`src/rtl/mem_axi_bridge_pkg.sv`:
```
// Shared definitions for the memory-stage to AXI4-Lite bridge: request modes,
// AXI response codes and the bridge FSM state type.
package mem_axi_bridge_pkg;

  localparam logic MEMREQ_READ  = 1'b0;
  localparam logic MEMREQ_WRITE = 1'b1;

  localparam logic [1:0] OKAY   = 2'b00;
  localparam logic [1:0] SLVERR = 2'b10;

  typedef enum logic [2:0] {
    IDLE,
    WR_REQ,
    WR_RESP,
    RD_REQ,
    RD_RESP,
    FLUSH
  } state_t;

endpackage

```
`src/rtl/mem_axi_bridge_if.sv`:
```
// Bundle of memory-stage request/response signals and the AXI4-Lite master bus.
// The bridge uses the master modport; the memory stage / AXI slave side uses slave.
interface mem_axi_bridge_if;

  logic        request_enable;
  logic        mode;
  logic [31:0] addr;
  logic [31:0] wdata;
  logic [3:0]  wstrb;
  logic        response_enable;
  logic [31:0] data;
  logic        error;

  logic [31:0] axi_awaddr;
  logic [2:0]  axi_awprot;
  logic        axi_awvalid;
  logic        axi_awready;
  logic [31:0] axi_wdata;
  logic [3:0]  axi_wstrb;
  logic        axi_wvalid;
  logic        axi_wready;
  logic [1:0]  axi_bresp;
  logic        axi_bvalid;
  logic        axi_bready;
  logic [31:0] axi_araddr;
  logic [2:0]  axi_arprot;
  logic        axi_arvalid;
  logic        axi_arready;
  logic [31:0] axi_rdata;
  logic [1:0]  axi_rresp;
  logic        axi_rvalid;
  logic        axi_rready;

  modport master (
    input  request_enable, mode, addr, wdata, wstrb,
    output response_enable, data, error,
    output axi_awaddr, axi_awprot, axi_awvalid,
    input  axi_awready,
    output axi_wdata, axi_wstrb, axi_wvalid,
    input  axi_wready,
    input  axi_bresp, axi_bvalid,
    output axi_bready,
    output axi_araddr, axi_arprot, axi_arvalid,
    input  axi_arready,
    input  axi_rdata, axi_rresp, axi_rvalid,
    output axi_rready
  );

  modport slave (
    output request_enable, mode, addr, wdata, wstrb,
    input  response_enable, data, error,
    input  axi_awaddr, axi_awprot, axi_awvalid,
    output axi_awready,
    input  axi_wdata, axi_wstrb, axi_wvalid,
    output axi_wready,
    output axi_bresp, axi_bvalid,
    input  axi_bready,
    input  axi_araddr, axi_arprot, axi_arvalid,
    output axi_arready,
    output axi_rdata, axi_rresp, axi_rvalid,
    input  axi_rready
  );

endinterface

```
`src/rtl/mem_axi_bridge.sv`:
```
// Single-outstanding bridge from a memory-stage request pulse to an AXI4-Lite master.
// Define BUS_TIMEOUT_EN to add a response timeout that answers with error and drains via FLUSH.
module mem_axi_bridge
  import mem_axi_bridge_pkg::*;
#(
  parameter int unsigned TIMEOUT_CYCLES = 1024
) (
  input  logic             clk,
  input  logic             rstn,
  mem_axi_bridge_if.master bus
);

  state_t      r_state;
  logic        r_awvalid;
  logic        r_wvalid;
  logic        r_bready;
  logic        r_arvalid;
  logic        r_rready;
  logic [31:0] r_awaddr;
  logic [31:0] r_wdata;
  logic [3:0]  r_wstrb;
  logic [31:0] r_araddr;
  logic        r_rsp_en;
  logic [31:0] r_data;
  logic        r_error;

  logic        w_aw_done;
  logic        w_w_done;
  logic        w_tmo_hit;

  // A channel counts as done if its handshake already happened or happens this cycle.
  assign w_aw_done = !r_awvalid || bus.axi_awready;
  assign w_w_done  = !r_wvalid  || bus.axi_wready;

`ifdef BUS_TIMEOUT_EN
  localparam int unsigned TMO_W = (TIMEOUT_CYCLES > 1) ? $clog2(TIMEOUT_CYCLES) : 1;

  logic [TMO_W-1:0] r_tmo_cnt;

  // Counts cycles spent waiting for B/R; any other state holds it at zero.
  always_ff @(posedge clk or negedge rstn) begin
    if (!rstn) begin
      r_tmo_cnt <= '0;
    end else if (r_state == WR_RESP || r_state == RD_RESP) begin
      r_tmo_cnt <= r_tmo_cnt + 1'b1;
    end else begin
      r_tmo_cnt <= '0;
    end
  end

  assign w_tmo_hit = (r_tmo_cnt == TMO_W'(TIMEOUT_CYCLES - 1));
`else
  logic w_unused_tmo;
  assign w_unused_tmo = (TIMEOUT_CYCLES != 0);
  assign w_tmo_hit    = 1'b0;
`endif

  always_ff @(posedge clk or negedge rstn) begin
    if (!rstn) begin
      r_state   <= IDLE;
      r_awvalid <= 1'b0;
      r_wvalid  <= 1'b0;
      r_bready  <= 1'b0;
      r_arvalid <= 1'b0;
      r_rready  <= 1'b0;
      r_awaddr  <= '0;
      r_wdata   <= '0;
      r_wstrb   <= '0;
      r_araddr  <= '0;
      r_rsp_en  <= 1'b0;
      r_data    <= '0;
      r_error   <= 1'b0;
    end else begin
      r_rsp_en <= 1'b0;
      case (r_state)
        IDLE: begin
          if (bus.request_enable) begin
            if (bus.mode == MEMREQ_WRITE) begin
              r_awaddr  <= bus.addr;
              r_wdata   <= bus.wdata;
              r_wstrb   <= bus.wstrb;
              r_awvalid <= 1'b1;
              r_wvalid  <= 1'b1;
              r_state   <= WR_REQ;
            end else begin
              r_araddr  <= bus.addr;
              r_arvalid <= 1'b1;
              r_state   <= RD_REQ;
            end
          end
        end
        WR_REQ: begin
          if (bus.axi_awready) r_awvalid <= 1'b0;
          if (bus.axi_wready)  r_wvalid  <= 1'b0;
          if (w_aw_done && w_w_done) begin
            r_bready <= 1'b1;
            r_state  <= WR_RESP;
          end
        end
        WR_RESP: begin
          if (bus.axi_bvalid) begin
            r_bready <= 1'b0;
            r_rsp_en <= 1'b1;
            r_data   <= '0;
            r_error  <= (bus.axi_bresp != OKAY);
            r_state  <= IDLE;
          end else if (w_tmo_hit) begin
            r_rsp_en <= 1'b1;
            r_data   <= '0;
            r_error  <= 1'b1;
            r_state  <= FLUSH;
          end
        end
        RD_REQ: begin
          if (bus.axi_arready) begin
            r_arvalid <= 1'b0;
            r_rready  <= 1'b1;
            r_state   <= RD_RESP;
          end
        end
        RD_RESP: begin
          if (bus.axi_rvalid) begin
            r_rready <= 1'b0;
            r_rsp_en <= 1'b1;
            r_data   <= bus.axi_rdata;
            r_error  <= (bus.axi_rresp != OKAY);
            r_state  <= IDLE;
          end else if (w_tmo_hit) begin
            r_rsp_en <= 1'b1;
            r_data   <= '0;
            r_error  <= 1'b1;
            r_state  <= FLUSH;
          end
        end
        FLUSH: begin
          // The timed-out response was already reported; swallow the late one silently.
          if ((r_bready && bus.axi_bvalid) || (r_rready && bus.axi_rvalid)) begin
            r_bready <= 1'b0;
            r_rready <= 1'b0;
            r_state  <= IDLE;
          end
        end
        default: r_state <= IDLE;
      endcase
    end
  end

  assign bus.response_enable = r_rsp_en;
  assign bus.data            = r_data;
  assign bus.error           = r_error;
  assign bus.axi_awaddr      = r_awaddr;
  assign bus.axi_awprot      = 3'b000;
  assign bus.axi_awvalid     = r_awvalid;
  assign bus.axi_wdata       = r_wdata;
  assign bus.axi_wstrb       = r_wstrb;
  assign bus.axi_wvalid      = r_wvalid;
  assign bus.axi_bready      = r_bready;
  assign bus.axi_araddr      = r_araddr;
  assign bus.axi_arprot      = 3'b000;
  assign bus.axi_arvalid     = r_arvalid;
  assign bus.axi_rready      = r_rready;

endmodule
```
`src/flat_wrapper.sv`:
```
// flat-port wrapper written by rule: the top's interface ports become plain ports
module mem_axi_bridge_flat import mem_axi_bridge_pkg::*;
#(
  parameter int unsigned TIMEOUT_CYCLES = 1024
)
  (clk, rstn, bus_request_enable, bus_mode, bus_addr, bus_wdata, bus_wstrb, bus_response_enable, bus_data, bus_error, bus_axi_awaddr, bus_axi_awprot, bus_axi_awvalid, bus_axi_awready, bus_axi_wdata, bus_axi_wstrb, bus_axi_wvalid, bus_axi_wready, bus_axi_bresp, bus_axi_bvalid, bus_axi_bready, bus_axi_araddr, bus_axi_arprot, bus_axi_arvalid, bus_axi_arready, bus_axi_rdata, bus_axi_rresp, bus_axi_rvalid, bus_axi_rready);
  mem_axi_bridge_if bus_i ();
  input  logic clk;
  input  logic rstn;
  input wire logic [$bits(bus_i.request_enable)-1:0] bus_request_enable;
  input wire logic [$bits(bus_i.mode)-1:0] bus_mode;
  input wire logic [$bits(bus_i.addr)-1:0] bus_addr;
  input wire logic [$bits(bus_i.wdata)-1:0] bus_wdata;
  input wire logic [$bits(bus_i.wstrb)-1:0] bus_wstrb;
  output wire logic [$bits(bus_i.response_enable)-1:0] bus_response_enable;
  output wire logic [$bits(bus_i.data)-1:0] bus_data;
  output wire logic [$bits(bus_i.error)-1:0] bus_error;
  output wire logic [$bits(bus_i.axi_awaddr)-1:0] bus_axi_awaddr;
  output wire logic [$bits(bus_i.axi_awprot)-1:0] bus_axi_awprot;
  output wire logic [$bits(bus_i.axi_awvalid)-1:0] bus_axi_awvalid;
  input wire logic [$bits(bus_i.axi_awready)-1:0] bus_axi_awready;
  output wire logic [$bits(bus_i.axi_wdata)-1:0] bus_axi_wdata;
  output wire logic [$bits(bus_i.axi_wstrb)-1:0] bus_axi_wstrb;
  output wire logic [$bits(bus_i.axi_wvalid)-1:0] bus_axi_wvalid;
  input wire logic [$bits(bus_i.axi_wready)-1:0] bus_axi_wready;
  input wire logic [$bits(bus_i.axi_bresp)-1:0] bus_axi_bresp;
  input wire logic [$bits(bus_i.axi_bvalid)-1:0] bus_axi_bvalid;
  output wire logic [$bits(bus_i.axi_bready)-1:0] bus_axi_bready;
  output wire logic [$bits(bus_i.axi_araddr)-1:0] bus_axi_araddr;
  output wire logic [$bits(bus_i.axi_arprot)-1:0] bus_axi_arprot;
  output wire logic [$bits(bus_i.axi_arvalid)-1:0] bus_axi_arvalid;
  input wire logic [$bits(bus_i.axi_arready)-1:0] bus_axi_arready;
  input wire logic [$bits(bus_i.axi_rdata)-1:0] bus_axi_rdata;
  input wire logic [$bits(bus_i.axi_rresp)-1:0] bus_axi_rresp;
  input wire logic [$bits(bus_i.axi_rvalid)-1:0] bus_axi_rvalid;
  output wire logic [$bits(bus_i.axi_rready)-1:0] bus_axi_rready;
  assign bus_i.request_enable = bus_request_enable;
  assign bus_i.mode = bus_mode;
  assign bus_i.addr = bus_addr;
  assign bus_i.wdata = bus_wdata;
  assign bus_i.wstrb = bus_wstrb;
  assign bus_response_enable = bus_i.response_enable;
  assign bus_data = bus_i.data;
  assign bus_error = bus_i.error;
  assign bus_axi_awaddr = bus_i.axi_awaddr;
  assign bus_axi_awprot = bus_i.axi_awprot;
  assign bus_axi_awvalid = bus_i.axi_awvalid;
  assign bus_i.axi_awready = bus_axi_awready;
  assign bus_axi_wdata = bus_i.axi_wdata;
  assign bus_axi_wstrb = bus_i.axi_wstrb;
  assign bus_axi_wvalid = bus_i.axi_wvalid;
  assign bus_i.axi_wready = bus_axi_wready;
  assign bus_i.axi_bresp = bus_axi_bresp;
  assign bus_i.axi_bvalid = bus_axi_bvalid;
  assign bus_axi_bready = bus_i.axi_bready;
  assign bus_axi_araddr = bus_i.axi_araddr;
  assign bus_axi_arprot = bus_i.axi_arprot;
  assign bus_axi_arvalid = bus_i.axi_arvalid;
  assign bus_i.axi_arready = bus_axi_arready;
  assign bus_i.axi_rdata = bus_axi_rdata;
  assign bus_i.axi_rresp = bus_axi_rresp;
  assign bus_i.axi_rvalid = bus_axi_rvalid;
  assign bus_axi_rready = bus_i.axi_rready;
  mem_axi_bridge #(.TIMEOUT_CYCLES(TIMEOUT_CYCLES)) u_core (.clk(clk), .rstn(rstn), .bus(bus_i));
endmodule
```
`config.mk`:
```
export PLATFORM = asap7
export DESIGN_NAME = mem_axi_bridge_flat
export DESIGN_NICKNAME = d
export VERILOG_FILES = /design/src/rtl/mem_axi_bridge_pkg.sv /design/src/rtl/mem_axi_bridge_if.sv /design/src/rtl/mem_axi_bridge.sv /design/src/flat_wrapper.sv
export SDC_FILE = /design/constraint.sdc
export NUM_CORES = 1
export LEC_CHECK = 0
export ABC_CLOCK_PERIOD_IN_PS = 450
export BUFFER_PORTS_ARGS = -buffer_cell BUFx2_ASAP7_75t_R
export CAP_MARGIN = 20
export CORE_UTILIZATION = 50
export CORNER = TC
export DETAILED_ROUTE_END_ITERATION = 16
export PLACE_DENSITY = 0.86
export SYNTH_ARGS = -nofsm -noshare
export SYNTH_HDL_FRONTEND = slang
export SYNTH_SLANG_ARGS = --single-unit
```
`constraint.sdc`:
```
# times in ps, capacitances in fF
create_clock -name clk -period 450 [get_ports clk]
set_input_delay 90 -clock clk [delete_from_list [all_inputs] [get_ports clk]]
set_output_delay 90 -clock clk [all_outputs]
set_load 0.5 [all_outputs]
```
`asap7_excerpts/config.mk`:
```
# Excerpt of asap7/config.mk
# A value set with ?= is a default, which the design's own settings replace.
export DONT_USE_CELLS          = *x1p*_ASAP7* *xp*_ASAP7*
export DONT_USE_CELLS          += SDF* ICG*
export IO_PLACER_H             ?= M4
export IO_PLACER_V             ?= M5
export MIN_ROUTING_LAYER       ?= M2
export MIN_CLK_ROUTING_LAYER   ?= M4
export MAX_ROUTING_LAYER       ?= M7
```
`asap7_excerpts/tech.lef`:
```
# Excerpt of asap7/lef/asap7_tech_1x_201209.lef
LAYER M2
  TYPE ROUTING ;
  DIRECTION HORIZONTAL ;
  WIDTH 0.018 ;
  PITCH 0.045 0.036 ;
END M2
LAYER M3
  TYPE ROUTING ;
  DIRECTION VERTICAL ;
  PITCH 0.036 ;
  WIDTH 0.018 ;
END M3
LAYER M4
  TYPE ROUTING ;
  DIRECTION HORIZONTAL ;
  PITCH 0.048 ;
  WIDTH 0.024 ;
END M4
LAYER M5
  TYPE ROUTING ;
  DIRECTION VERTICAL ;
  PITCH 0.048 ;
  WIDTH 0.024 ;
END M5
LAYER M6
  TYPE ROUTING ;
  DIRECTION HORIZONTAL ;
  PITCH 0.064 ;
  WIDTH 0.032 ;
END M6
LAYER M7
  TYPE ROUTING ;
  DIRECTION VERTICAL ;
  PITCH 0.064 ;
  WIDTH 0.032 ;
  TYPE ROUTING ;
  DIRECTION VERTICAL ;
END M7
# Excerpt of asap7/lef/asap7sc7p5t_28_R_1x_220121a.lef
SITE asap7sc7p5t
  CLASS CORE ;
  SIZE 0.054 BY 0.270 ;
END asap7sc7p5t
```
`asap7_excerpts/setRC.tcl`:
```
# Excerpt of asap7/setRC.tcl
# Resistance in kohm and capacitance in fF, per um of wire. Final timing uses extracted values instead.
set_layer_rc -layer M2 -resistance 4.62311E-02 -capacitance 1.84542E-01
set_layer_rc -layer M3 -resistance 3.63251E-02 -capacitance 1.53955E-01
set_layer_rc -layer M4 -resistance 2.03083E-02 -capacitance 1.89434E-01
set_layer_rc -layer M5 -resistance 1.93005E-02 -capacitance 1.71593E-01
set_layer_rc -layer M6 -resistance 1.18619E-02 -capacitance 1.76146E-01
set_layer_rc -layer M7 -resistance 1.25311E-02 -capacitance 1.47030E-01
set_wire_rc -signal -resistance 3.23151E-02 -capacitance 1.73323E-01
set_wire_rc -clock -resistance 5.13971E-02 -capacitance 1.44549E-01
```
`asap7_excerpts/cells.lib`:
```
/* An excerpt, not the whole library; the values are those that the flow read. It holds, for a
   selection of cell families, the type with the most total area after synthesis of run 1. Some
   cells of the worst setup path after layout of run 1 are included. Delay tables are given for some
   arcs of that path. Of an arc's conditions, only those that set its delay on the path are kept.
   Further tables are examples, with their first few index points only. Units and nominal
   conditions, the same in each file, are given once. Everything else is left out. */
/* asap7/lib/NLDM/asap7sc7p5t_AO_RVT_TT_nldm_211120.lib.gz */
library (asap7sc7p5t_AO_RVT_TT_nldm_211120) {
  delay_model : table_lookup;
  capacitive_load_unit (1,ff);
  leakage_power_unit : "1pW";
  time_unit : "1ps";
  voltage_unit : "1V";
  nom_temperature : 25;
  nom_voltage : 0.7;
  operating_conditions (PVT_0P7V_25C) {
    process : 1;
    temperature : 25;
    voltage : 0.7;
  }
  lu_table_template (delay_template_7x7_x1) {
    variable_1 : input_net_transition;
    variable_2 : total_output_net_capacitance;
  }
  cell (AO21x1_ASAP7_75t_R) {
    area : 0.08748;
    leakage_power () {
      value : 121.333;
    }
    pin (Y) {
      direction : output;
      function : "(A1 * A2) + (B)";
      max_capacitance : 46.08;
      timing () {
        related_pin : "B";
        timing_sense : positive_unate;
        timing_type : combinational;
        when : "(!A1 * A2)";
        cell_rise (delay_template_7x7_x1) {
          index_1 ("5, 10, 20, 40, 80, 160, 320");
          index_2 ("0.72, 1.44, 2.88, 5.76, 11.52, 23.04, 46.08");
          values ( \
            "13.7514, 16.8361, 22.6744, 34.1131, 56.8478, 102.229, 192.947", \
            "15.5146, 18.6053, 24.4576, 35.9069, 58.6537, 104.035, 194.757", \
            "18.483, 21.5831, 27.4473, 38.9215, 61.6826, 107.088, 197.803", \
            "22.6296, 25.7789, 31.7062, 43.225, 65.9805, 111.4, 202.116", \
            "28.2606, 31.4882, 37.377, 48.9099, 71.7842, 117.224, 207.939", \
            "35.554, 38.9825, 44.9759, 56.4801, 79.2972, 124.937, 215.767", \
            "44.4972, 48.3504, 54.6345, 66.1689, 88.9844, 134.457, 225.524" \
          );
        }
      }
    }
    pin (A1) {
      direction : input;
      capacitance : 0.556025;
    }
    pin (A2) {
      direction : input;
      capacitance : 0.57002;
    }
    pin (B) {
      direction : input;
      capacitance : 0.570737;
    }
  }
}
/* asap7/lib/NLDM/asap7sc7p5t_INVBUF_RVT_TT_nldm_220122.lib.gz */
library (asap7sc7p5t_INVBUF_RVT_TT_nldm_211120) {
  lu_table_template (delay_template_7x7_x1) {
    variable_1 : input_net_transition;
    variable_2 : total_output_net_capacitance;
  }
  cell (BUFx3_ASAP7_75t_R) {
    area : 0.08748;
    pin (Y) {
      direction : output;
      function : "A";
      max_capacitance : 92.16;
      timing () {
        related_pin : "A";
        timing_sense : positive_unate;
        timing_type : combinational;
        cell_rise (delay_template_7x7_x1) {
          index_1 ("5, 10, 20, 40, 80, 160, 320");
          index_2 ("1.44, 2.88, 5.76, 11.52, 23.04, 46.08, 92.16");
          values ( \
            "15.3359, 17.743, 21.9643, 29.8402, 45.2127, 75.7325, 136.685", \
            "17.108, 19.5031, 23.7218, 31.6066, 46.9681, 77.5072, 138.462", \
            "20.3993, 22.7706, 26.961, 34.7612, 50.1283, 80.6707, 141.619", \
            "25.6271, 28.069, 32.3295, 40.228, 55.5787, 85.9752, 146.954", \
            "32.6833, 35.2581, 39.5581, 47.4627, 62.842, 93.3083, 154.336", \
            "41.9449, 44.8229, 49.3642, 57.2867, 72.6131, 103.187, 164.469", \
            "53.6869, 56.99, 62.0785, 70.2437, 85.4655, 115.86, 176.886" \
          );
        }
      }
    }
    pin (A) {
      direction : input;
      capacitance : 0.62959;
    }
  }
  cell (INVx1_ASAP7_75t_R) {
    area : 0.04374;
    leakage_power () {
      value : 51.1588;
    }
    pin (Y) {
      direction : output;
      function : "!A";
      max_capacitance : 46.08;
    }
    pin (A) {
      direction : input;
      capacitance : 0.619928;
    }
  }
}
/* asap7/lib/NLDM/asap7sc7p5t_SEQ_RVT_TT_nldm_220123.lib */
library (asap7sc7p5t_SEQ_RVT_TT_nldm_220123) {
  power_lut_template (passive_power_template_7x1) {
    variable_1 : input_transition_time;
  }
  cell (DFFASRHQNx1_ASAP7_75t_R) {
    area : 0.37908;
    leakage_power () {
      value : 288.555;
    }
    pin (QN) {
      direction : output;
      function : "IQN";
      max_capacitance : 46.08;
    }
    pin (CLK) {
      direction : input;
      capacitance : 0.462899;
      internal_power () {
        when : "(!D * !RESETN * !SETN * !QN)";
        rise_power (passive_power_template_7x1) {
          index_1 ("5, 10");
          values ( \
            "0.267014, 0.264108" \
          );
        }
      }
    }
    pin (D) {
      direction : input;
      capacitance : 0.561679;
    }
    pin (RESETN) {
      direction : input;
      capacitance : 0.73979;
    }
    pin (SETN) {
      direction : input;
      capacitance : 1.07945;
    }
    ff (IQN,IQNN) {
      clear : "!SETN";
      clocked_on : "CLK";
      next_state : "!D";
      preset : "!RESETN";
    }
  }
}
/* asap7/lib/NLDM/asap7sc7p5t_SIMPLE_RVT_TT_nldm_211120.lib.gz */
library (asap7sc7p5t_SIMPLE_RVT_TT_nldm_211120) {
  lu_table_template (delay_template_7x7_x1) {
    variable_1 : input_net_transition;
    variable_2 : total_output_net_capacitance;
  }
  cell (AND3x1_ASAP7_75t_R) {
    area : 0.08748;
    leakage_power () {
      value : 100.76;
    }
    pin (Y) {
      direction : output;
      function : "(A * B * C)";
      max_capacitance : 46.08;
      timing () {
        related_pin : "C";
        timing_sense : positive_unate;
        timing_type : combinational;
        cell_rise (delay_template_7x7_x1) {
          index_1 ("5, 10, 20, 40, 80, 160, 320");
          index_2 ("0.72, 1.44, 2.88, 5.76, 11.52, 23.04, 46.08");
          values ( \
            "23.3016, 27.0503, 33.5195, 45.324, 68.1895, 113.614, 204.341", \
            "24.2844, 28.0267, 34.4878, 46.3021, 69.1707, 114.61, 205.326", \
            "26.0358, 29.7683, 36.2138, 48.0218, 70.8849, 116.319, 207.043", \
            "28.9377, 32.7618, 39.3041, 51.1692, 74.0579, 119.489, 210.214", \
            "33.3822, 37.2865, 43.9505, 56.0574, 79.0223, 124.483, 215.224", \
            "39.6781, 43.7865, 50.6245, 62.7533, 85.8418, 131.498, 222.377", \
            "48.1156, 52.6303, 59.9047, 72.4038, 95.6326, 141.312, 232.267" \
          );
        }
      }
    }
    pin (A) {
      direction : input;
      capacitance : 0.589755;
    }
    pin (B) {
      direction : input;
      capacitance : 0.553015;
    }
    pin (C) {
      direction : input;
      capacitance : 0.55229;
    }
  }
  cell (NOR2x1_ASAP7_75t_R) {
    area : 0.08748;
    leakage_power () {
      value : 82.0628;
    }
    pin (Y) {
      direction : output;
      function : "(!A * !B)";
      max_capacitance : 46.08;
    }
    pin (A) {
      direction : input;
      capacitance : 1.00136;
    }
    pin (B) {
      direction : input;
      capacitance : 1.01718;
    }
  }
}
```
The excerpt's cells in the synthesized netlist of run 1
instances and area
  cell                           count  area of all instances (um^2)
  DFFASRHQNx1                    142    53.829
  AO21x1                         104    9.098
  INVx1                          147    6.430
  AND3x1                         72     6.299
  NOR2x1                         34     2.974
  BUFx3                          8      0.700
  types not in the excerpt (26)  113    12.306
  total                          620    91.635

Slew, load and delay along the final worst setup path of run 1
With extracted wires. A load is pins plus wire; the timer also models wire resistance, so a delay can differ from the table's value at that load.

launch
  path type = reg2reg
  clock arrival at the launching flip-flop = 82.7 ps

arcs
  cell         arc      edges       input wire delay (ps)  input slew (ps)  load capacitance (fF)  cell delay (ps)  arrival at the output (ps)
  DFFASRHQNx1  CLK->QN  rise->rise  0.0                    15.3             9.28                   97.1             179.8
  AND4x2       B->Y     rise->rise  0.7                    96.4             15.00                  83.2             263.8
  BUFx3        A->Y     rise->rise  2.7                    81.5             38.06                  64.6             331.1
  AND3x1       C->Y     rise->rise  36.2                   168.1            0.77                   40.4             407.7
  AO21x1       B->Y     rise->rise  0.1                    16.7             0.65                   17.2             425.0

at the end point
  arrival = 425.0 ps
  data required time = 512.3 ps
  path slack = 87.3 ps

==> results.json, run 1 <==
{
  "wl_m4_um": 278,
  "n_antenna_cell": 0,
  "dr.pass1.iters": 4,
  "grt_pass1_wl_um": 3290,
  "highest_layer": "M5",
  "setup-violations-final": 0,
  "ys_ff_latch": 142,
  "crit_chain": "AND4x2 -> BUFx3 -> AND3x1 -> AO21x1",
  "synthCells": 620,
  "pre_cts_slack_ps": 108,
  "setup_tns_ps": 0,
  "grtUsageTotal_pct": 10.6,
  "cts_tree": "built",
  "drt-initial-drc-count": 238,
  "postSynthAreaPerCell_um2": 0.148,
  "r2r-end": "u_core.bus.axi_awaddr[20]",
  "start_util_pct": 51.3,
  "period_share_pct": 80.6,
  "via_per_inst": 6.35,
  "dp_cells": 1077,
  "row_count": 49,
  "clock-root-buffer": "BUFx4",
  "p_per_area_mw_per_mm2": 13900,
  "crit_type": "reg -> reg",
  "area_growth_pct": 31.8,
  "maxSlewHeadroom_pct": 42.1,
  "die_area_um2": 241,
  "die_y_um": 15.5,
  "dpl.hpwl_um": 1550,
  "wl_um": 2130,
  "drv_slew": 0,
  "yosysTopAreaCellShare_pct": 58.7,
  "grt_overflow": 0,
  "grt_max_degree": 68,
  "via_count": 7037,
  "critPathCaptureType": "flop",
  "drc_errors": 0,
  "cp-startpoint": "u_core.r_state[1]",
  "cts_made_buffers": 17,
  "r2r-start": "u_core.r_state[1]",
  "grt_pass1_vias": 6685,
  "worstMarginPinSlew_ps": 185,
  "clock_sinks": 142,
  "holdCritPathClass": "in -> reg",
  "globalplace.congestion": 0.567,
  "slowest_stage": "DFFASRHQNx1",
  "rsz0062_at_grt": "no",
  "ant_nets": 0,
  "endpoint": "u_core.bus.axi_awaddr[20]",
  "hold_viol_final": 0,
  "cts_max_path_buffers": 2,
  "cap_violations": 0,
  "htreeDepth": 4,
  "place_area_um2": 116,
  "core-area_um2": 179,
  "p_leak_nw": 78.6,
  "ir_drop_uv": 3770,
  "critical_path_arrival_ps": 425,
  "fin_crit_ps": 363,
  "synth_warnings": 1,
  "yosysTopAreaCell": "DFFASRHQNx1",
  "fmax_mhz": 2760,
  "critPathMaxFanout": 52,
  "slowest_delay_ps": 97,
  "cts.repair.resized": 0,
  "synth.top_cells.by_area": "DFFASRHQNx1 59%, AO21x1 9.9%, INVx1 7.0%",
  "worst_clock_skew_ps": 4.93,
  "ys_seq_area_share_pct": 58.7,
  "wire_per_inst_um": 1.92,
  "drive_gt1_share_pct": 30.3,
  "syn_area_um2": 91.6,
  "reg2reg_depth": 4,
  "startpoint_type": "flop",
  "cts_setup_buffers": 0,
  "final_cells": 1109,
  "synth_cell_types": 32,
  "port_buffers": 251,
  "rrSetupSlack_ps": 87,
  "io_pins": 258,
  "post-route-util_pct": 67.6,
  "worst_slack_ps": 87.3,
  "die_x_um": 15.5,
  "hold_buffers": 0,
  "wl_m2_um": 658,
  "run_status": "complete, no violations",
  "fillerInstances": 982,
  "m3WireLength_um": 986,
  "final_cell_area_um2": 121,
  "nets": 1111,
  "clock_latency_ps": 83,
  "clkSlewWorstSetupHoldPaths_ps": 15,
  "cp_data_required_time_ps": 512
}
synthesized netlist by cell type:
cell type and count:
AO32x1 33, OA211x2 1, OAI21x1 3, OAI22x1 2
TIEHIx1 1, AND5x1 1, NOR2x1 34, BUFx6f 4
AND3x4 1, BUFx12f 3, OA22x2 1, OR3x1 3
AO221x1 1, AND3x1 72, AND2x4 1, AOI211x1 1
OA21x2 2, DFFASRHQNx1 142, BUFx3 8, AO21x1 104
AND2x2 3, OA221x2 1, INVx8 1, AND4x2 2
AOI221x1 1, AOI22x1 2, BUFx2 33, TIELOx1 1
AOI21x1 2, NAND2x1 6, INVx1 147, OR4x1 3
cell families (layout without fill, tap and decap cells):
| logic type | count (synthesis) | count (layout) | synth area share (%) |
|---|---|---|---|
| and+or+nand+nor | 126 | 126 | 12.4 |
| other | 2 | 148 | 0.0955 |
| AOI/OAI and AO/OA | 154 | 154 | 16.7 |
| DFF | 142 | 142 | 58.7 |
| buffers and inverters | 196 | 441 | 12.1 |
layout by cell type, fill, tap and decap left out, types with 3 or more instances in the layout:
| master | instances |
|---|---|
| NAND2x1 | 6 |
| BUFx10 | 17 |
| DFFASRHQNx1 | 142 |
| AO32x1 | 33 |
| AO21x1 | 104 |
| TIELOx1 | 6 |
| BUFx3 | 9 |
| OR4x1 | 3 |
| TIEHIx1 | 142 |
| BUFx2 | 252 |
| OR3x1 | 3 |
| INVx5 | 3 |
| OAI21x1 | 3 |
| INVx1 | 147 |
| NOR2x1 | 34 |
| AND2x2 | 3 |
| INVx3 | 4 |
| AND3x1 | 72 |
worst min path at each step:
stage	startpoint	end	slack, ps	cells after the start
after detailed placement	u_core.bus.axi_rready	u_core.bus.axi_rready	58	1
after CTS	bus_addr[29]	u_core.bus.axi_araddr[29]	26	2
after global routing	bus_addr[18]	u_core.bus.axi_araddr[18]	23	2
final	bus_addr[29]	u_core.bus.axi_araddr[29]	28	2
after global placement	u_core.bus.axi_rready	u_core.bus.axi_rready	57	1
after floorplan	u_core.bus.axi_rready	u_core.bus.axi_rready	55	1
through the flow:
step	hold slack (ps)	power, mW
finish	28.4	1.68
global route	22.6	1.74
CTS	25.6	1.68
detailed placement	57.5	1.34
global placement	56.6	1.33
floorplan	55.1	1.10
sequential cells by signal (all words and copies together), names as in the netlist:
signal / flops
u_core.bus.response_enable: 1
u_core.bus.axi_araddr: 32
u_core.bus.axi_awvalid: 1
u_core.bus.axi_bready: 1
u_core.bus.axi_awaddr: 32
u_core.bus.axi_wvalid: 1
u_core.bus.error: 1
u_core.bus.data: 32
u_core.bus.axi_wstrb: 4
u_core.bus.axi_arvalid: 1
u_core.bus.axi_rready: 1
u_core.r_state: 3
u_core.bus.axi_wdata: 32
where the power goes:
group	switching (mW)	internal [mW]	leakage, nW
Combinational	0.317	0.345	48.3
Sequential	0.0801	0.592	23.3
Clock	0.155	0.188	6.90
area by class of cell:
class	instances	area (um2)	area share, %
Clock buffer	21	3.89	3.22
Clock inverter	11	1.21	1.00
Inverter	148	6.58	5.44
Multi-Input combinational cell	280	26.7	22.1
Sequential cell	142	53.8	44.6
Tap cell	98	2.86	2.37
Tie cell	148	6.47	5.36
Timing Repair Buffer	261	19.3	15.9
metal layers:
metal  global-route usage [%]  vias to the layer above
M6                          0                        0
M5                       6.10                        0
M7                          0                        -
M1                          -                     2603
M2                       21.1                     3634
M3                       20.5                      606
M4                       4.90                      194
worst max-delay path: cells and delay by family (launching register included):
family | cells | cell delay (ps)
flops | 1 | 97
buf+inv | 1 | 65
compound gates | 1 | 17
simple gates | 2 | 124
No activity file was read; power rests on OpenSTA's default activity.
==> inputs of run 2 (changes only) <==
Settings changed: ABC_CLOCK_PERIOD_IN_PS 450 to 320, CORE_UTILIZATION 50 to 46, PLACE_DENSITY 0.86 to 0.84.
Clock period 450 ps to 320 ps, I/O delays scaled along.
==> run 2 against run 1 <==
Net effect:
- worst hold slack worse by 24 ps
- cell area is 4.9% higher
- routed wire length up 5.9%
- critical path depth is 1 higher
- first-iteration DRC count shrank 34%
- highest routed layer unchanged
==> results.json, run 2 (same netlist as run 1, synthesis figures left out) <==
{
  "rsz0062_at_grt": "no",
  "wl_m2_um": 712,
  "grt_pass1_vias": 6877,
  "port_buffers": 251,
  "pwr-share-seq_pct": 39.2,
  "fin_total_pwr_mw": 2.41,
  "via_per_inst": 6.35,
  "p_per_area_mw_per_mm2": 19000,
  "p_int_mw": 1.60,
  "critPathCaptureType": "flop",
  "r2r-start": "u_core.r_state[1]",
  "worst_slack_ps": 42.1,
  "fmax_mhz": 3600,
  "clock-root-buffer": "BUFx4",
  "n_antenna_cell": 0,
  "die_y_um": 16.1,
  "area_growth_pct": 38.3,
  "die_area_um2": 260,
  "p_leak_nw": 84.6,
  "cts_made_buffers": 17,
  "final_common_cell": "BUFx2",
  "pwr-share-clk_pct": 20.7,
  "endpoint": "u_core.bus.axi_araddr[19]",
  "fin_crit_ps": 278,
  "clock_latency_ps": 83,
  "ant_nets": 0,
  "drive_gt1_share_pct": 34.5,
  "dp_cells": 1088,
  "drt-initial-drc-count": 157,
  "grtUsageTotal_pct": 10.3,
  "cts_tree": "built",
  "dpl.hpwl_um": 1650,
  "core-area_um2": 193,
  "pre_cts_slack_ps": 49.8,
  "wl_um": 2250,
  "globalplace.congestion": 0.565,
  "nets": 1176,
  "hold_path_depth": 2,
  "clkSlewWorstSetupHoldPaths_ps": 16,
  "wire_per_inst_um": 1.91,
  "regArea_um2": 53.8,
  "critPathMaxFanout": 22,
  "dr.pass1.iters": 4,
  "final_cell_mix": "309 x BUFx2, 147 x INVx1, 142 x DFFASRHQNx1, 142 x TIEHIx1, 104 x AO21x1",
  "io_pins": 258,
  "grt_overflow": 0,
  "via_count": 7483,
  "cap_violations": 0,
  "wl_m4_um": 264,
  "run_status": "complete, no violations",
  "worstMarginPinSlew_ps": 166,
  "drv_slew": 0,
  "cts_max_path_buffers": 2,
  "crit_type": "reg -> reg",
  "grt_max_degree": 62,
  "comb_power_share_pct": 40.1,
  "highest_layer": "M5",
  "cts_setup_buffers": 0,
  "grt_pass1_wl_um": 3450,
  "period_share_pct": 86.8,
  "hold_viol_final": 0,
  "cts.repair.resized": 0,
  "reg2reg_depth": 5,
  "critical_path_arrival_ps": 352,
  "rrSetupSlack_ps": 42,
  "htreeDepth": 4,
  "cp_data_required_time_ps": 394,
  "maxSlewHeadroom_pct": 48.2,
  "holdCritPathClass": "in -> reg",
  "m3WireLength_um": 1100,
  "drc_errors": 0,
  "timing.hold.ws_ps": 4.18,
  "p_sw_mw": 0.808,
  "swShare_pct": 33.5,
  "start_util_pct": 47.4,
  "startpoint_type": "flop",
  "worst_clock_skew_ps": 5.03,
  "clock_sinks": 142,
  "setup-violations-final": 0,
  "cp-startpoint": "u_core.r_state[1]",
  "final_cells": 1178,
  "r2r-end": "u_core.bus.axi_araddr[19]",
  "die_x_um": 16.1,
  "ir_drop_uv": 5570,
  "setup_tns_ps": 0,
  "row_count": 51,
  "multiInputGateArea_um2": 26.7,
  "fillerInstances": 937
}
## run 2: changes by cell type in the layout (fill, tap and decap cells not counted), sizes merged
cell	before	now
BUF	282	346
INV	158	157
CKINVDC	1	3
## run 2: layout make-up
| cell class | count | share of cell area [%] |
|---|---|---|
| clock buffers | 20 | 2.99 |
| clock inverters | 12 | 1.48 |
| inverters | 148 | 5.19 |
| multi-input cells | 280 | 21.0 |
| flip-flops and latches | 142 | 42.5 |
| well taps | 102 | 2.35 |
| tie cells | 148 | 5.11 |
| repair buffers | 326 | 19.3 |
## run 2: metrics by stage
stage | utilization [%] | area (um2)
2_1_floorplan | - | 98.0
3_3_place_gp | 60.4 | 117
3_5_place_dp | 60.4 | 117
4_1_cts | 63.7 | 123
5_1_grt | 65.5 | 127
6_report | 65.5 | 127
## run 2: worst min path at each step
| stage | start | end | slack [ps] |
|---|---|---|---|
| 6_report | bus_axi_rdata[7] | u_core.bus.data[7] | 4 |
| 5_1_grt | bus_axi_rdata[25] | u_core.bus.data[25] | 0.006 |
| 4_1_cts | bus_addr[29] | u_core.bus.axi_araddr[29] | 0.2 |
| 3_5_place_dp | u_core.bus.axi_rready | u_core.bus.axi_rready | 57 |
| 3_3_place_gp | u_core.bus.axi_rready | u_core.bus.axi_rready | 57 |
| 2_1_floorplan | rstn | u_core.bus.axi_araddr[0] | 43 |
## run 2: critical path: stages, from the launching register on
cell,delay (ps)
DFFASRHQNx1,85
AND4x2,56
AND2x4,43
BUFx6f,35
NOR2x1,16
AO21x1,23
## run 2: repair_timing
action,4_1_cts,5_1_grt
hold endpoints to repair,9,50
hold buffers,9,49
endpoints found under the setup margin,0,0
## run 2: power by group through the flow
stage / Sequential [mW] / Clock, mW / Combinational, mW
after floorplan: 0.935 / 0 / 0.613
after global placement: 0.953 / 0 / 0.938
after detailed placement: 0.956 / 0 / 0.951
after CTS: 0.945 / 0.504 / 0.957
after global routing: 0.956 / 0.520 / 1.02
final: 0.945 / 0.500 / 0.966
## run 2: per-layer routing
| layer | vias to the layer above | GRT usage (%) |
|---|---|---|
| M1 | 2733 | - |
| M2 | 3955 | 21.4 |
| M3 | 620 | 19.6 |
| M4 | 175 | 4.35 |
| M5 | 0 | 5.67 |
| M6 | 0 | 0 |
| M7 | - | 0 |
==> inputs of run 3 (changes only) <==
Settings changed: BUFFER_PORTS_ARGS -buffer_cell BUFx2_ASAP7_75t_R to unset, CORE_UTILIZATION 46 to 50, DONT_BUFFER_PORTS set to 1, PLACE_DENSITY 0.84 to 0.76.
==> run 3 against run 2 <==
Net effect:
- sequential share of layout area rose by 4.5 points
- first-iteration DRC count rose by 98%
- cell area shrank 9.6%
- non-clock buffer count is 153 lower
- core utilization decreased by 1.4 points
- combinational power fell by 23%
- critical endpoint is now u_core.bus.axi_wdata[2]
- maximum frequency shrank 8.7%
- total power shrank 9.1%
==> results.json, run 3 (same netlist as run 1, synthesis figures left out) <==
{
  "grt_overflow": 0,
  "p_leak_nw": 72.4,
  "critPathMaxFanout": 54,
  "fmax_mhz": 3290,
  "post-route-util_pct": 64.1,
  "pre_cts_slack_ps": 46.2,
  "period_share_pct": 95.1,
  "ir_drop_uv": 5720,
  "clock-root-buffer": "BUFx4",
  "comb_power_share_pct": 34.1,
  "setup-violations-final": 0,
  "cts_tree": "built",
  "fin_total_pwr_mw": 2.19,
  "startpoint_type": "flop",
  "die_y_um": 15.5,
  "port_buffers": 0,
  "dpl.hpwl_um": 1460,
  "clock_sinks": 142,
  "p_int_mw": 1.45,
  "via_count": 7082,
  "cts_max_path_buffers": 2,
  "cp_data_required_time_ps": 384,
  "drive_gt1_share_pct": 23.5,
  "via_per_inst": 6.94,
  "critPathCaptureType": "flop",
  "slowest_delay_ps": 74,
  "io_pins": 258,
  "drc_errors": 0,
  "die_area_um2": 241,
  "nets": 1023,
  "final_common_cell": "BUFx2",
  "wire_per_inst_um": 2.26,
  "p_per_area_mw_per_mm2": 19100,
  "drt-initial-drc-count": 311,
  "die_x_um": 15.5,
  "worst_slack_ps": 15.8,
  "setup_tns_ps": 0,
  "clock_latency_ps": 83,
  "pwr-share-clk_pct": 22.9,
  "multiInputGateArea_um2": 26.7,
  "dr.pass1.iters": 4,
  "crit_chain": "AND4x2 -> BUFx3 -> AND3x1 -> BUFx2 -> AO21x1",
  "grt_pass1_vias": 6513,
  "p_sw_mw": 0.746,
  "crit_type": "reg -> reg",
  "n_antenna_cell": 0,
  "clkSlewWorstSetupHoldPaths_ps": 16,
  "row_count": 49,
  "rsz0062_at_grt": "no",
  "maxSlewHeadroom_pct": 4.88,
  "fillerInstances": 802,
  "worstMarginPinSlew_ps": 304,
  "holdCritPathClass": "in -> async",
  "cts_setup_buffers": 0,
  "worst_clock_skew_ps": 4.91,
  "hold_viol_final": 0,
  "fin_crit_ps": 304,
  "core-area_um2": 179,
  "globalplace.congestion": 0.577,
  "critical_path_arrival_ps": 369,
  "area_growth_pct": 25.0,
  "wl_m4_um": 367,
  "drv_slew": 0,
  "htreeDepth": 4,
  "cap_violations": 0,
  "wl_m2_um": 617,
  "slowest_stage": "DFFASRHQNx1",
  "pwr-share-seq_pct": 43.0,
  "run_status": "complete, no violations",
  "grtUsageTotal_pct": 11.1,
  "reg2reg_depth": 5,
  "cts_made_buffers": 17,
  "regArea_um2": 53.8,
  "m3WireLength_um": 1160,
  "grt_pass1_wl_um": 3440,
  "final_cell_mix": "160 x BUFx2, 147 x INVx1, 142 x DFFASRHQNx1, 142 x TIEHIx1, 104 x AO21x1",
  "grt_max_degree": 143,
  "ant_nets": 0,
  "wl_um": 2300,
  "start_util_pct": 51.3,
  "swShare_pct": 34.0
}
[run 3: cell types whose count changed in the layout (fill, tap and decap cells not counted), moves of 2 or more]
| cell | previous run | this run |
|---|---|---|
| BUFx2 | 309 | 160 |
| BUFx6f | 6 | 1 |
| BUFx8 | 2 | 4 |
| CKINVDCx5p33 | 2 | 0 |
| INVx3 | 1 | 3 |
| INVx4 | 3 | 1 |
[run 3: area by class of cell]
class	instances	share of cell area [%]
clock buffers	21	3.58
flip-flops and latches	142	47.0
clock inverters	10	0.853
multi-input cells	280	23.3
well taps	98	2.49
repair buffers	173	11.4
tie cells	148	5.65
inverters	148	5.74
[run 3: power by group through the flow]
stage               registers (mW)  logic [mW]  clock network [mW]
floorplan                    0.935       0.613                   0
global placement             0.948       0.652                   0
detailed placement           0.951       0.666                   0
CTS                          0.940       0.732               0.503
global route                 0.953       0.788               0.518
finish                       0.942       0.748               0.502
[run 3: worst max-delay path: cells and delay by family, from the launching register on]
family                 cells  cell delay (ps)
and+or+nand+nor            2               91
buffers and inverters      2               80
DFF                        1               74
AOI/OAI and AO/OA          1               15
[run 3: layer usage]
metal / track usage, % / part of all wire (%) / vias up
M4: 4.91 / 16 / 188
M7: 0 / 0 / -
M3: 22.7 / 50 / 799
M1: - / - / 2426
M6: 0 / 0 / 0
M5: 4.85 / 7.0 / 0
M2: 22.4 / 27 / 3669
[run 3: timing repair]
| item | in CTS | in global routing |
|---|---|---|
| hold buffers | 134 | 27 |
| hold endpoints to repair | 278 | 30 |
| endpoints found under the setup margin | 0 | 0 |
[run 3: through the flow]
step	area [um2]	hold WS [ps]	cells
after floorplan	98.0	42.8	766
final	115	3.05	1020
after global placement	97.6	47.1	828
after global routing	115	0.0156	1020
after CTS	113	0.0307	993
after detailed placement	97.6	46.3	828
[run 3: worst paths after layout]
check / startpoint / endpoint / slack (ps)
max in group asynchronous: rstn / u_core.bus.axi_araddr[1] / 209
setup reg to reg: u_core.r_state[1] / u_core.bus.axi_wdata[2] / 16
hold reg to reg: u_core.bus.axi_rready / u_core.bus.axi_rready / 57
hold / removal: rstn / u_core.bus.axi_wvalid / 3
min in group clk: bus_axi_bresp[1] / u_core.bus.error / 4
setup / recovery: u_core.r_state[1] / u_core.bus.axi_wdata[2] / 16
